<file path="config.mk">
export PLATFORM = asap7
export DESIGN_NAME = serial_pair_adder_flat
export DESIGN_NICKNAME = d
export VERILOG_FILES = /design/src/rtl/serial_pair_adder_if.sv /design/src/rtl/serial_pair_adder.sv /design/src/flat_wrapper.sv
export SDC_FILE = /design/constraint.sdc
export NUM_CORES = 1
export LEC_CHECK = 0
export ABC_AREA = 1
export BUFFER_PORTS_ARGS = -buffer_cell BUFx3_ASAP7_75t_R
export CORE_MARGIN = 0.5
export CORE_UTILIZATION = 35
export CORNER = TC
export DETAILED_ROUTE_END_ITERATION = 8
export PLACE_DENSITY = 0.52
export SLEW_MARGIN = 40
export SYNTH_ARGS = -nofsm -noshare
export SYNTH_HDL_FRONTEND = slang
export SYNTH_SLANG_ARGS = --single-unit
</file>
<file path="constraint.sdc">
# times in ps, capacitances in fF
create_clock -name clk -period 370 [get_ports clk]
set_input_delay 55.5 -clock clk [delete_from_list [all_inputs] [get_ports clk]]
set_output_delay 55.5 -clock clk [all_outputs]
set_load 3 [all_outputs]
</file>
<file path="src/rtl/serial_pair_adder_if.sv">
// serial_pair_adder_if: operand and result handshakes of the serial pair adder
interface serial_pair_adder_if #(parameter int WIDTH = 8);
    logic             in_valid;
    logic             in_ready;
    logic [WIDTH-1:0] a;
    logic [WIDTH-1:0] b;
    logic             cin;
    logic             out_valid;
    logic             out_ready;
    logic [WIDTH-1:0] sum;
    logic             cout;
    logic             ovf;
    modport master (
        output in_valid, a, b, cin, out_ready,
        input  in_ready, out_valid, sum, cout, ovf
    );
    modport slave (
        input  in_valid, a, b, cin, out_ready,
        output in_ready, out_valid, sum, cout, ovf
    );
endinterface

</file>
<file path="src/rtl/serial_pair_adder.sv">
// serial_pair_adder: WIDTH-bit adder built from one 2-bit slice stepped LSB pair first
module serial_pair_adder #(parameter int WIDTH = 8) (
    input logic clk,
    input logic rst_n,
    serial_pair_adder_if.slave bus
);
    localparam int HALF = WIDTH / 2;
    localparam int KW = (HALF > 1) ? $clog2(HALF) : 1;
    typedef enum logic [1:0] {IDLE, RUN, DONE} state_t;
    state_t           state;
    logic [KW-1:0]    k;
    logic [WIDTH-1:0] a_sh;
    logic [WIDTH-1:0] b_sh;
    logic [WIDTH-1:0] sum_r;
    logic             carry;
    logic             a_msb;
    logic             b_msb;
    logic             cout_r;
    logic             ovf_r;
    logic [2:0]       slice;
    logic             last;
    assign slice = 3'(a_sh[1:0]) + 3'(b_sh[1:0]) + 3'(carry);
    assign last = (k == KW'(HALF - 1));
    assign bus.in_ready = (state == IDLE);
    assign bus.out_valid = (state == DONE);
    assign bus.sum = sum_r;
    assign bus.cout = cout_r;
    assign bus.ovf = ovf_r;
    // accept operands, step the slice once per RUN cycle, hold the result until taken
    always_ff @(posedge clk) begin
        if (!rst_n) begin
            state  <= IDLE;
            k      <= '0;
            carry  <= 1'b0;
            a_sh   <= '0;
            b_sh   <= '0;
            a_msb  <= 1'b0;
            b_msb  <= 1'b0;
            sum_r  <= '0;
            cout_r <= 1'b0;
            ovf_r  <= 1'b0;
        end else begin
            case (state)
                IDLE: if (bus.in_valid) begin
                    a_sh  <= bus.a;
                    b_sh  <= bus.b;
                    a_msb <= bus.a[WIDTH-1];
                    b_msb <= bus.b[WIDTH-1];
                    carry <= bus.cin;
                    k     <= '0;
                    state <= RUN;
                end
                RUN: begin
                    sum_r <= WIDTH'({slice[1:0], sum_r} >> 2);
                    a_sh  <= a_sh >> 2;
                    b_sh  <= b_sh >> 2;
                    carry <= slice[2];
                    k     <= last ? k : k + KW'(1);
                    if (last) begin
                        cout_r <= slice[2];
                        ovf_r  <= slice[1] ^ a_msb ^ b_msb ^ slice[2];
                        state  <= DONE;
                    end
                end
                DONE: if (bus.out_ready) state <= IDLE;
                default: state <= IDLE;
            endcase
        end
    end
endmodule

</file>
<file path="src/flat_wrapper.sv">
// flat-port wrapper written by rule: the top's interface ports become plain ports
module serial_pair_adder_flat 
#(parameter int WIDTH = 8)
  (clk, rst_n, bus_in_valid, bus_a, bus_b, bus_cin, bus_out_ready, bus_in_ready, bus_out_valid, bus_sum, bus_cout, bus_ovf);
  serial_pair_adder_if #(.WIDTH(WIDTH)) bus_i ();
  input logic clk;
  input logic rst_n;
  input wire logic [$bits(bus_i.in_valid)-1:0] bus_in_valid;
  input wire logic [$bits(bus_i.a)-1:0] bus_a;
  input wire logic [$bits(bus_i.b)-1:0] bus_b;
  input wire logic [$bits(bus_i.cin)-1:0] bus_cin;
  input wire logic [$bits(bus_i.out_ready)-1:0] bus_out_ready;
  output wire logic [$bits(bus_i.in_ready)-1:0] bus_in_ready;
  output wire logic [$bits(bus_i.out_valid)-1:0] bus_out_valid;
  output wire logic [$bits(bus_i.sum)-1:0] bus_sum;
  output wire logic [$bits(bus_i.cout)-1:0] bus_cout;
  output wire logic [$bits(bus_i.ovf)-1:0] bus_ovf;
  assign bus_i.in_valid = bus_in_valid;
  assign bus_i.a = bus_a;
  assign bus_i.b = bus_b;
  assign bus_i.cin = bus_cin;
  assign bus_i.out_ready = bus_out_ready;
  assign bus_in_ready = bus_i.in_ready;
  assign bus_out_valid = bus_i.out_valid;
  assign bus_sum = bus_i.sum;
  assign bus_cout = bus_i.cout;
  assign bus_ovf = bus_i.ovf;
  serial_pair_adder #(.WIDTH(WIDTH)) u_core (.clk(clk), .rst_n(rst_n), .bus(bus_i));
endmodule
</file>
# After elaboration in Yosys (flattened, before gate mapping)

Index checks and enable logic that the tools add are counted.

Add/sub/neg operators: 3
Equal/unequal tests: 7
Multiplexer cells: 13
Bitwise operators: 3
Reductions and logical operators: 7

Operator list:

| kind                                          | count |
|---|---|
| case mux 8 bit (2 select lines)               | 2 |
| two-way mux 8 bit                             | 2 |
| two-way mux 2 bit                             | 5 |
| != test 2 bit, second input constant          | 3 |
| case mux 2 bit (3 select lines)               | 1 |
| AND reduction 2 bit                           | 3 |
| AND reduction 3 bit                           | 2 |
| == test 2 bit, second input constant          | 2 |
| case mux 2 bit (2 select lines)               | 1 |
| adder 2 x 2 -> 3 bit                          | 1 |
| adder 3 x 1 -> 3 bit                          | 1 |
| bitwise XOR 1 bit                             | 3 |
| adder 2 x 1 -> 2 bit, second input constant   | 1 |
| == test 2 x 1 -> 1 bit, second input constant | 1 |
| zero test 2 bit                               | 1 |
| != test 2 x 1 -> 1 bit, second input constant | 1 |
| case mux 1 bit (2 select lines)               | 1 |
| nonzero test 2 bit                            | 1 |
| two-way mux 1 bit                             | 1 |

Register bits: 33
Bits of input ports: 21
Word-level logic and storage cells: 43

# Longest topological paths before layout

Gate-level depths: netlist of the first run.

Depth in word-level cells: 5
Depth in mapped cells: 7

# Worst setup path after synthesis of the first run

No wires, ideal clock.

Kind: reg-to-reg
From: register u_core.b_sh[0]
To: register u_core.ovf_r (netlist: u_core.bus.ovf)
Setup time: 20.9 ps
Data arrival time: 260.6 ps
Data required time: 349.1 ps
Slack: 88.4 ps
Stages on the path, launching flop included: 8
Path through: DFFHQNx1 -> INVx1 -> FAx1 -> INVx1 -> FAx1 -> XOR2x2 -> XOR2x2 -> AOI21x1

Word-level cells in the longest chain between the ends: 5

Ends and longest elaborated chain:

| what                            | line                    | text |
|---|---|---|
| start: declaration              | serial_pair_adder.sv:13 | `logic [WIDTH-1:0] b_sh;` |
| start signal: assignment        | serial_pair_adder.sv:46 | `b_sh <= bus.b;` |
| start signal: assignment        | serial_pair_adder.sv:56 | `b_sh <= b_sh >> 2;` |
| adder 2 x 2 -> 3 bit (*)        | serial_pair_adder.sv:22 | `assign slice = 3'(a_sh[1:0]) + 3'(b_sh[1:0]) + 3'(carry);` |
| adder 3 x 1 -> 3 bit (*)        | serial_pair_adder.sv:22 |  |
| bitwise XOR 1 bit (2 in series) | serial_pair_adder.sv:61 | `ovf_r <= slice[1] ^ a_msb ^ b_msb ^ slice[2];` |
| bitwise XOR 1 bit (*)           | serial_pair_adder.sv:61 |  |
| end signal: assignment          | serial_pair_adder.sv:61 |  |
| end: declaration                | serial_pair_adder.sv:19 | `logic ovf_r;` |

Mark *: on every way between the ends. The rest lies on a longest branch, timed or not.
A chain may end at the register's enable or synchronous reset.

# Worst setup path in the final report of the first run

Same ends and word-level chain as after synthesis.

==> results of run 1 <==
==> sequential cells by signal, summed over array words and instances, names as in the netlist <==
register / cells
u_core.bus.sum: 8
u_core.bus.cout: 1
u_core.b_sh: 8
u_core.state: 2
u_core.b_msb: 1
u_core.bus.ovf: 1
u_core.k: 2
u_core.a_sh: 8
u_core.a_msb: 1
u_core.carry: 1
==> worst max-delay path: cells and delay by family, from the launching register on <==
kind / cells / cell delay [ps]
AOI/OAI and AO/OA: 1 / 11
xor gates and xnor gates: 2 / 76
adders and majority gates: 2 / 105
buffers and inverters: 2 / 36
DFF: 1 / 55
==> power by group through the flow <==
| stage | clock network, mW | logic [mW] | registers, mW |
|---|---|---|---|
| 6_report | 0.0754 | 0.0606 | 0.122 |
| 3_5_place_dp | 0 | 0.0614 | 0.126 |
| 4_1_cts | 0.0773 | 0.0615 | 0.122 |
| 2_1_floorplan | 0 | 0.0538 | 0.126 |
| 3_3_place_gp | 0 | 0.0613 | 0.126 |
| 5_1_grt | 0.0809 | 0.0639 | 0.122 |
==> worst min path at each step <==
| stage | cells past startpoint | endpoint | startpoint |
|---|---|---|---|
| 3_3_place_gp | 1 | u_core.bus.sum[0]$_SDFFE_PN0P_ | u_core.bus.sum[2]$_SDFFE_PN0P_ |
| 2_1_floorplan | 1 | u_core.bus.sum[0]$_SDFFE_PN0P_ | u_core.bus.sum[2]$_SDFFE_PN0P_ |
| 3_5_place_dp | 1 | u_core.bus.sum[3]$_SDFFE_PN0P_ | u_core.bus.sum[5]$_SDFFE_PN0P_ |
| 6_report | 3 | u_core.b_sh[3]$_SDFFE_PN0P_ | bus_b[3] |
| 4_1_cts | 3 | u_core.b_sh[3]$_SDFFE_PN0P_ | bus_b[3] |
| 5_1_grt | 3 | u_core.b_sh[1]$_SDFFE_PN0P_ | bus_b[1] |
==> cell usage after synthesis (2+ instances only) <==
| cell | number | area [um2] |
|---|---|---|
| AND2x2 | 2 | 0.175 |
| AND3x1 | 2 | 0.175 |
| AO21x1 | 13 | 1.14 |
| AOI21x1 | 45 | 5.25 |
| BUFx12f | 3 | 0.787 |
| BUFx4f | 3 | 0.350 |
| BUFx6f | 2 | 0.292 |
| DFFHQNx1 | 33 | 9.62 |
| FAx1 | 2 | 0.408 |
| INVx1 | 31 | 1.36 |
| INVx3 | 2 | 0.146 |
| NAND2x1 | 5 | 0.437 |
| NOR2x1 | 14 | 1.22 |
| OAI21x1 | 15 | 1.75 |
| OR2x2 | 4 | 0.350 |
| XOR2x2 | 2 | 0.321 |
==> per-layer routing <==
layer | vias to the layer above | track usage (%) | routed length, um | share of wire [%]
M1 | 651 | - | - | -
M7 | - | 0 | 0 | 0
M4 | 20 | 3.13 | 22 | 5.9
M2 | 768 | 12.8 | 156 | 42
M3 | 44 | 10.6 | 179 | 48
M5 | 0 | 1.94 | 12 | 3.2
M6 | 0 | 0 | 0 | 0
==> per-stage QoR <==
stage	setup WS, ps	cell area, um2	hold slack [ps]	util, %	cells
after floorplan	88.4	24.9	54.0	-	187
after global placement	78.3	28.2	56.4	40.2	273
after detailed placement	75.3	28.2	56.2	40.2	273
after CTS	70.3	29.0	17.2	41.4	281
after global routing	59.8	29.0	13.5	41.4	281
final	72.5	29.0	18.9	41.4	281
==> area by class of cell <==
type	count	area [um2]
Clock buffer	8	0.846
Fill cell	387	41.0
Inverter	34	1.65
Multi-Input combinational cell	110	12.0
Sequential cell	33	9.62
Tap cell	62	1.81
Timing Repair Buffer	34	3.09
==> kinds of logic (layout without fill, tap and decap cells) <==
kind of cell             Yosys count  count (layout)  synth area share [%]
XOR/XNOR                           3               3                  1.93
buffers and inverters             44              76                  13.0
AO/OA/AOI/OAI                     74              74                  33.1
adder cells (fa/ha/maj)            2               2                  1.64
AND/OR/NAND/NOR                   31              31                  11.6
flip-flops                        33              33                  38.7
==> run metrics, run 1 <==
status complete, no violations; Ant. Diodes 0; Post CTS Setup Buffer Count 0; port bufs 32; worst reg2reg endpoint u_core.bus.ovf$_SDFFE_PN0P_; crit share post-route 80.4%; total grt overflow 0; Crit path arrival time 336 ps; boundary pin count 33; Setup Skew 5.02 ps; CP Capture Type flop; CP max FO 3; GRT Resource Usage Total 5.80%; hpwl dp 274 um; total negative slack 0 ps; maximum vdd drop 1.67 mV; vias in the first global route 1448; Synth Register Bits 33; H-tree levels 2; Avg WL per Cell 1.32 um; DR vias/cell 5.28; RSZ-0062 raised after global routing no; DR DRC count 0; Layout area overhead 16.7%; worst-margin pin slew 86.4 ps; DRT iter0 DRCs 9; register area share after synthesis 38.7%; final hold viol count 0; Die W 9.43 um; Worst setup SP type flop; max frequency 3360 MHz; area of the die 88.9 um2; first-pass GRT wire length 623 um; Worst R2R Path Depth 7; crit path cell chain INVx1, FAx1, INVx1, FAx1, XOR2x2, XOR2x2, AOI21x1; Pint 0.180 mW; Longest Clk Path Bufs 2; CP startpoint u_core.b_sh[0]$_SDFFE_PN0P_; net switching power 0.0775 mW; average size of a mapped cell 0.133 um2; Reg2Reg Setup Slack 72 ps; Yosys cell types 25; Clock Pin Slew Worst Setup and Hold Paths 33 ps; GPL Wtd Cong 0.498; Post-synth ARST share 0%; Slew HR 73.0%; most frequent cells in the layout 45 x AOI21x1, 33 x DFFHQNx1, 32 x BUFx3, 31 x INVx1, 15 x OAI21x1; sw frac 30.0%; synth warn 1; Overall Power 0.258 mW; register share of total power 47.2%; Max Slew Vio Count 0; critical path's slowest cell FAx1; final net count 241; cts hold-fix bufs 0; Synthesized Nets 210; worst skew pair latency 53 ps; WS Path Type flop to flop; Synth Instances 187; crit-path max cell delay 78 ps; die height 9.43 um; drt first pass iters 2; CTS sink cnt 33; max-cap viol count 0; Site Rows 31; synthesized cell area 24.9 um2; cts bufs inserted 5; Required @ worst endpoint 408 ps; most common cell after layout, fill and taps aside AOI21x1; root buffer cell BUFx2; Clock power frac 29.2%; Post-Route WL 370 um; share of layout cells above drive strength 1 26.5%; Comb pwr share 23.5%; post-route ant nets 0; min cycle time layout 298 ps; pin count of the biggest net entering global routing 28; worst hold path class input pin to flop; total number of vias 1483; Leak Pwr 23.5 nW; Pwr per Cell Area 8880 nW/um2; reg2reg start u_core.b_sh[0]$_SDFFE_PN0P_; final number of setup-violating endpoints 0; Most used DFF post-synth DFFHQNx1; PostCTS Resize Cnt 0; Initial Utilization 35.5%; TritonCTS clock tree built; Core ar. 70.1 um2; Critical Path End u_core.bus.ovf$_SDFFE_PN0P_
Note: power is estimated with default switching activity, not from simulation.
==> inputs of run 2 (changes only) <==
==> constraint.sdc (replaced) <==
# times in ps, capacitances in fF
create_clock -name clk -period 285 [get_ports clk]
set_input_delay 42.75 -clock clk [delete_from_list [all_inputs] [get_ports clk]]
set_output_delay 42.75 -clock clk [all_outputs]
set_load 3 [all_outputs]
==> run 2 against run 1 <==
Non-clock buffer count rose by 6. Critical path type unchanged. Worst hold slack got worse by 12 ps. Clock skew barely moved. Utilization increased by 0.85 points.
==> run metrics, run 2 (synthesis results as in run 1) <==
status complete, no violations (unchanged); Ant. Diodes 0 (unchanged); Required @ worst endpoint 322 ps (was 408 ps); CTS sink cnt 33 (unchanged); min cycle time layout 273 ps (was 298 ps); crit-path max cell delay 60 ps (was 78 ps); crit path cell chain INVx1, FAx1, INVx1, FAx1, XOR2x2, XOR2x2, AOI21x1 (unchanged); Die W 9.43 um (unchanged); final hold slack 7.29 ps (was 18.9 ps); first-pass GRT wire length 627 um (was 623 um); Core ar. 70.1 um2 (unchanged); family with the most delay on the worst path adder cells (unchanged); Max Slew Vio Count 0 (unchanged); TritonCTS clock tree built (unchanged); worst hold path class input pin to flop (unchanged); final worst slack 12.4 ps (was 72.5 ps); Setup Skew 4.99 ps (was 5.02 ps); share of layout cells above drive strength 1 28.9% (was 26.5%); final number of setup-violating endpoints 0 (unchanged); WS Path Type flop to flop (unchanged); Post-Route WL 358 um (was 370 um); worst-margin pin slew 79.3 ps (was 86.4 ps); DRT iter0 DRCs 23 (was 9); M3 wire len 173 um (was 179 um); GRT Resource Usage Total 5.66% (was 5.80%); total number of vias 1525 (was 1483); post-layout instance area 29.6 um2 (was 29.0 um2); cts bufs inserted 5 (unchanged); Overall Power 0.339 mW (was 0.258 mW); H-tree levels 2 (unchanged); hpwl dp 275 um (was 274 um); Worst setup SP type flop (unchanged); M4 routed WL 21 um (was 22 um); final hold viol count 0 (unchanged); vias in the first global route 1512 (was 1448); maximum vdd drop 2.29 mV (was 1.67 mV); post-route ant nets 0 (unchanged); WP buf/inv 2 (unchanged); DR vias/cell 5.31 (was 5.28); die height 9.43 um (unchanged); max-cap viol count 0 (unchanged); total grt overflow 0 (unchanged); Clock Pin Slew Worst Setup and Hold Paths 33 ps (about the same); most common cell after layout, fill and taps aside AOI21x1 (unchanged); crit share post-route 95.7% (was 80.4%); Avg WL per Cell 1.25 um (was 1.32 um); total negative slack 0 ps (unchanged); Crit path arrival time 310 ps (was 336 ps); Longest Clk Path Bufs 2 (unchanged); worst skew pair latency 51 ps (was 53 ps); Leak Pwr 24.5 nW (was 23.5 nW); drt first pass iters 2 (unchanged); area of the die 88.9 um2 (unchanged); final net count 247 (was 241); port bufs 32 (unchanged); RSZ-0062 raised after global routing no (unchanged); pre-CTS WS 9.82 ps (was 75.3 ps); CP max FO 2 (was 3); CP Capture Type flop (unchanged); Fill cells 391 (was 387); critical path's slowest cell FAx1 (unchanged); DR DRC count 0 (unchanged); GPL Wtd Cong 0.503 (was 0.498); max frequency 3670 MHz (was 3360 MHz); cts hold-fix bufs 0 (unchanged); pin count of the biggest net entering global routing 28 (unchanged); most frequent cells in the layout 45 x AOI21x1, 37 x BUFx3, 33 x DFFHQNx1, 30 x INVx1, 15 x OAI21x1 (was 45 x AOI21x1, 33 x DFFHQNx1, 32 x BUFx3, 31 x INVx1, 15 x OAI21x1); Layout area overhead 19.1% (was 16.7%); dpl cell area 28.7 um2 (was 28.2 um2); boundary pin count 33 (unchanged); Pwr per Cell Area 11500 nW/um2 (was 8880 nW/um2); Slew HR 75.2% (was 73.0%); root buffer cell BUFx2 (unchanged); Initial Utilization 35.5% (unchanged); Site Rows 31 (unchanged); M2 WL 151 um (was 156 um)
## run 2: changes by cell type in the layout (fill, tap and decap cells not counted)
cell    before  now
BUFx3       32   37
BUFx6f       2    3
INVx1       31   30
INVx2        0    1
## run 2: area by class of cell
| type | count | area (um2) | area share, % |
|---|---|---|---|
| clock buffer | 8 | 0.846 | 2.85 |
| multi-input combinational | 110 | 12.0 | 40.6 |
| sequential | 33 | 9.62 | 32.5 |
| timing repair buffer | 40 | 3.67 | 12.4 |
| tap | 62 | 1.81 | 6.10 |
| inverter | 34 | 1.66 | 5.61 |
## run 2: path summary, 6_finish.rpt
path | startpoint | end | slack (ps) | cells past startpoint
setup / recovery | u_core.carry$_SDFFE_PN0P_ | u_core.bus.ovf$_SDFFE_PN0P_ | 12 | 7
hold / removal | bus_b[3] | u_core.b_sh[3]$_SDFFE_PN0P_ | 7 | 3
setup reg to reg | u_core.carry$_SDFFE_PN0P_ | u_core.bus.ovf$_SDFFE_PN0P_ | 12 | 7
hold reg to reg | u_core.bus.sum[7]$_SDFFE_PN0P_ | u_core.bus.sum[5]$_SDFFE_PN0P_ | 50 | 1
## run 2: per-stage QoR
stage                     std cells  util [%]
after detailed placement        278      40.9
after CTS                       286      42.1
final                           287      42.3
after global placement          278      40.9
after global routing            287      42.3
after floorplan                 187         -
## run 2: where the power goes
| group | internal [mW] | switching [mW] | leakage, nW |
|---|---|---|---|
| registers | 0.151 | 0.00750 | 7.42 |
| logic | 0.0375 | 0.0465 | 16.0 |
| clock network | 0.0505 | 0.0467 | 1.02 |
| total | 0.239 | 0.101 | 24.5 |
## run 2: tightest hold or removal path: cells and delay by family
family,cells,cell delay (ps)
buffers and inverters,1,14
AOI/OAI and AO/OA,2,20
## run 2: metal layers
layer | vias to the layer above | part of all wire (%) | global-route usage [%]
M1 | 663 | - | -
M2 | 795 | 42 | 12.2
M3 | 44 | 48 | 10.6
M4 | 23 | 5.9 | 2.48
M5 | 0 | 3.1 | 2.43
M6 | 0 | 0 | 0
M7 | - | 0 | 0
## run 2: timing repair
| action | CTS | global route |
|---|---|---|
| setup buffers | 0 | 1 |
| setup endpoints to repair | 0 | 1 |
| gates resized for setup | 0 | 1 |
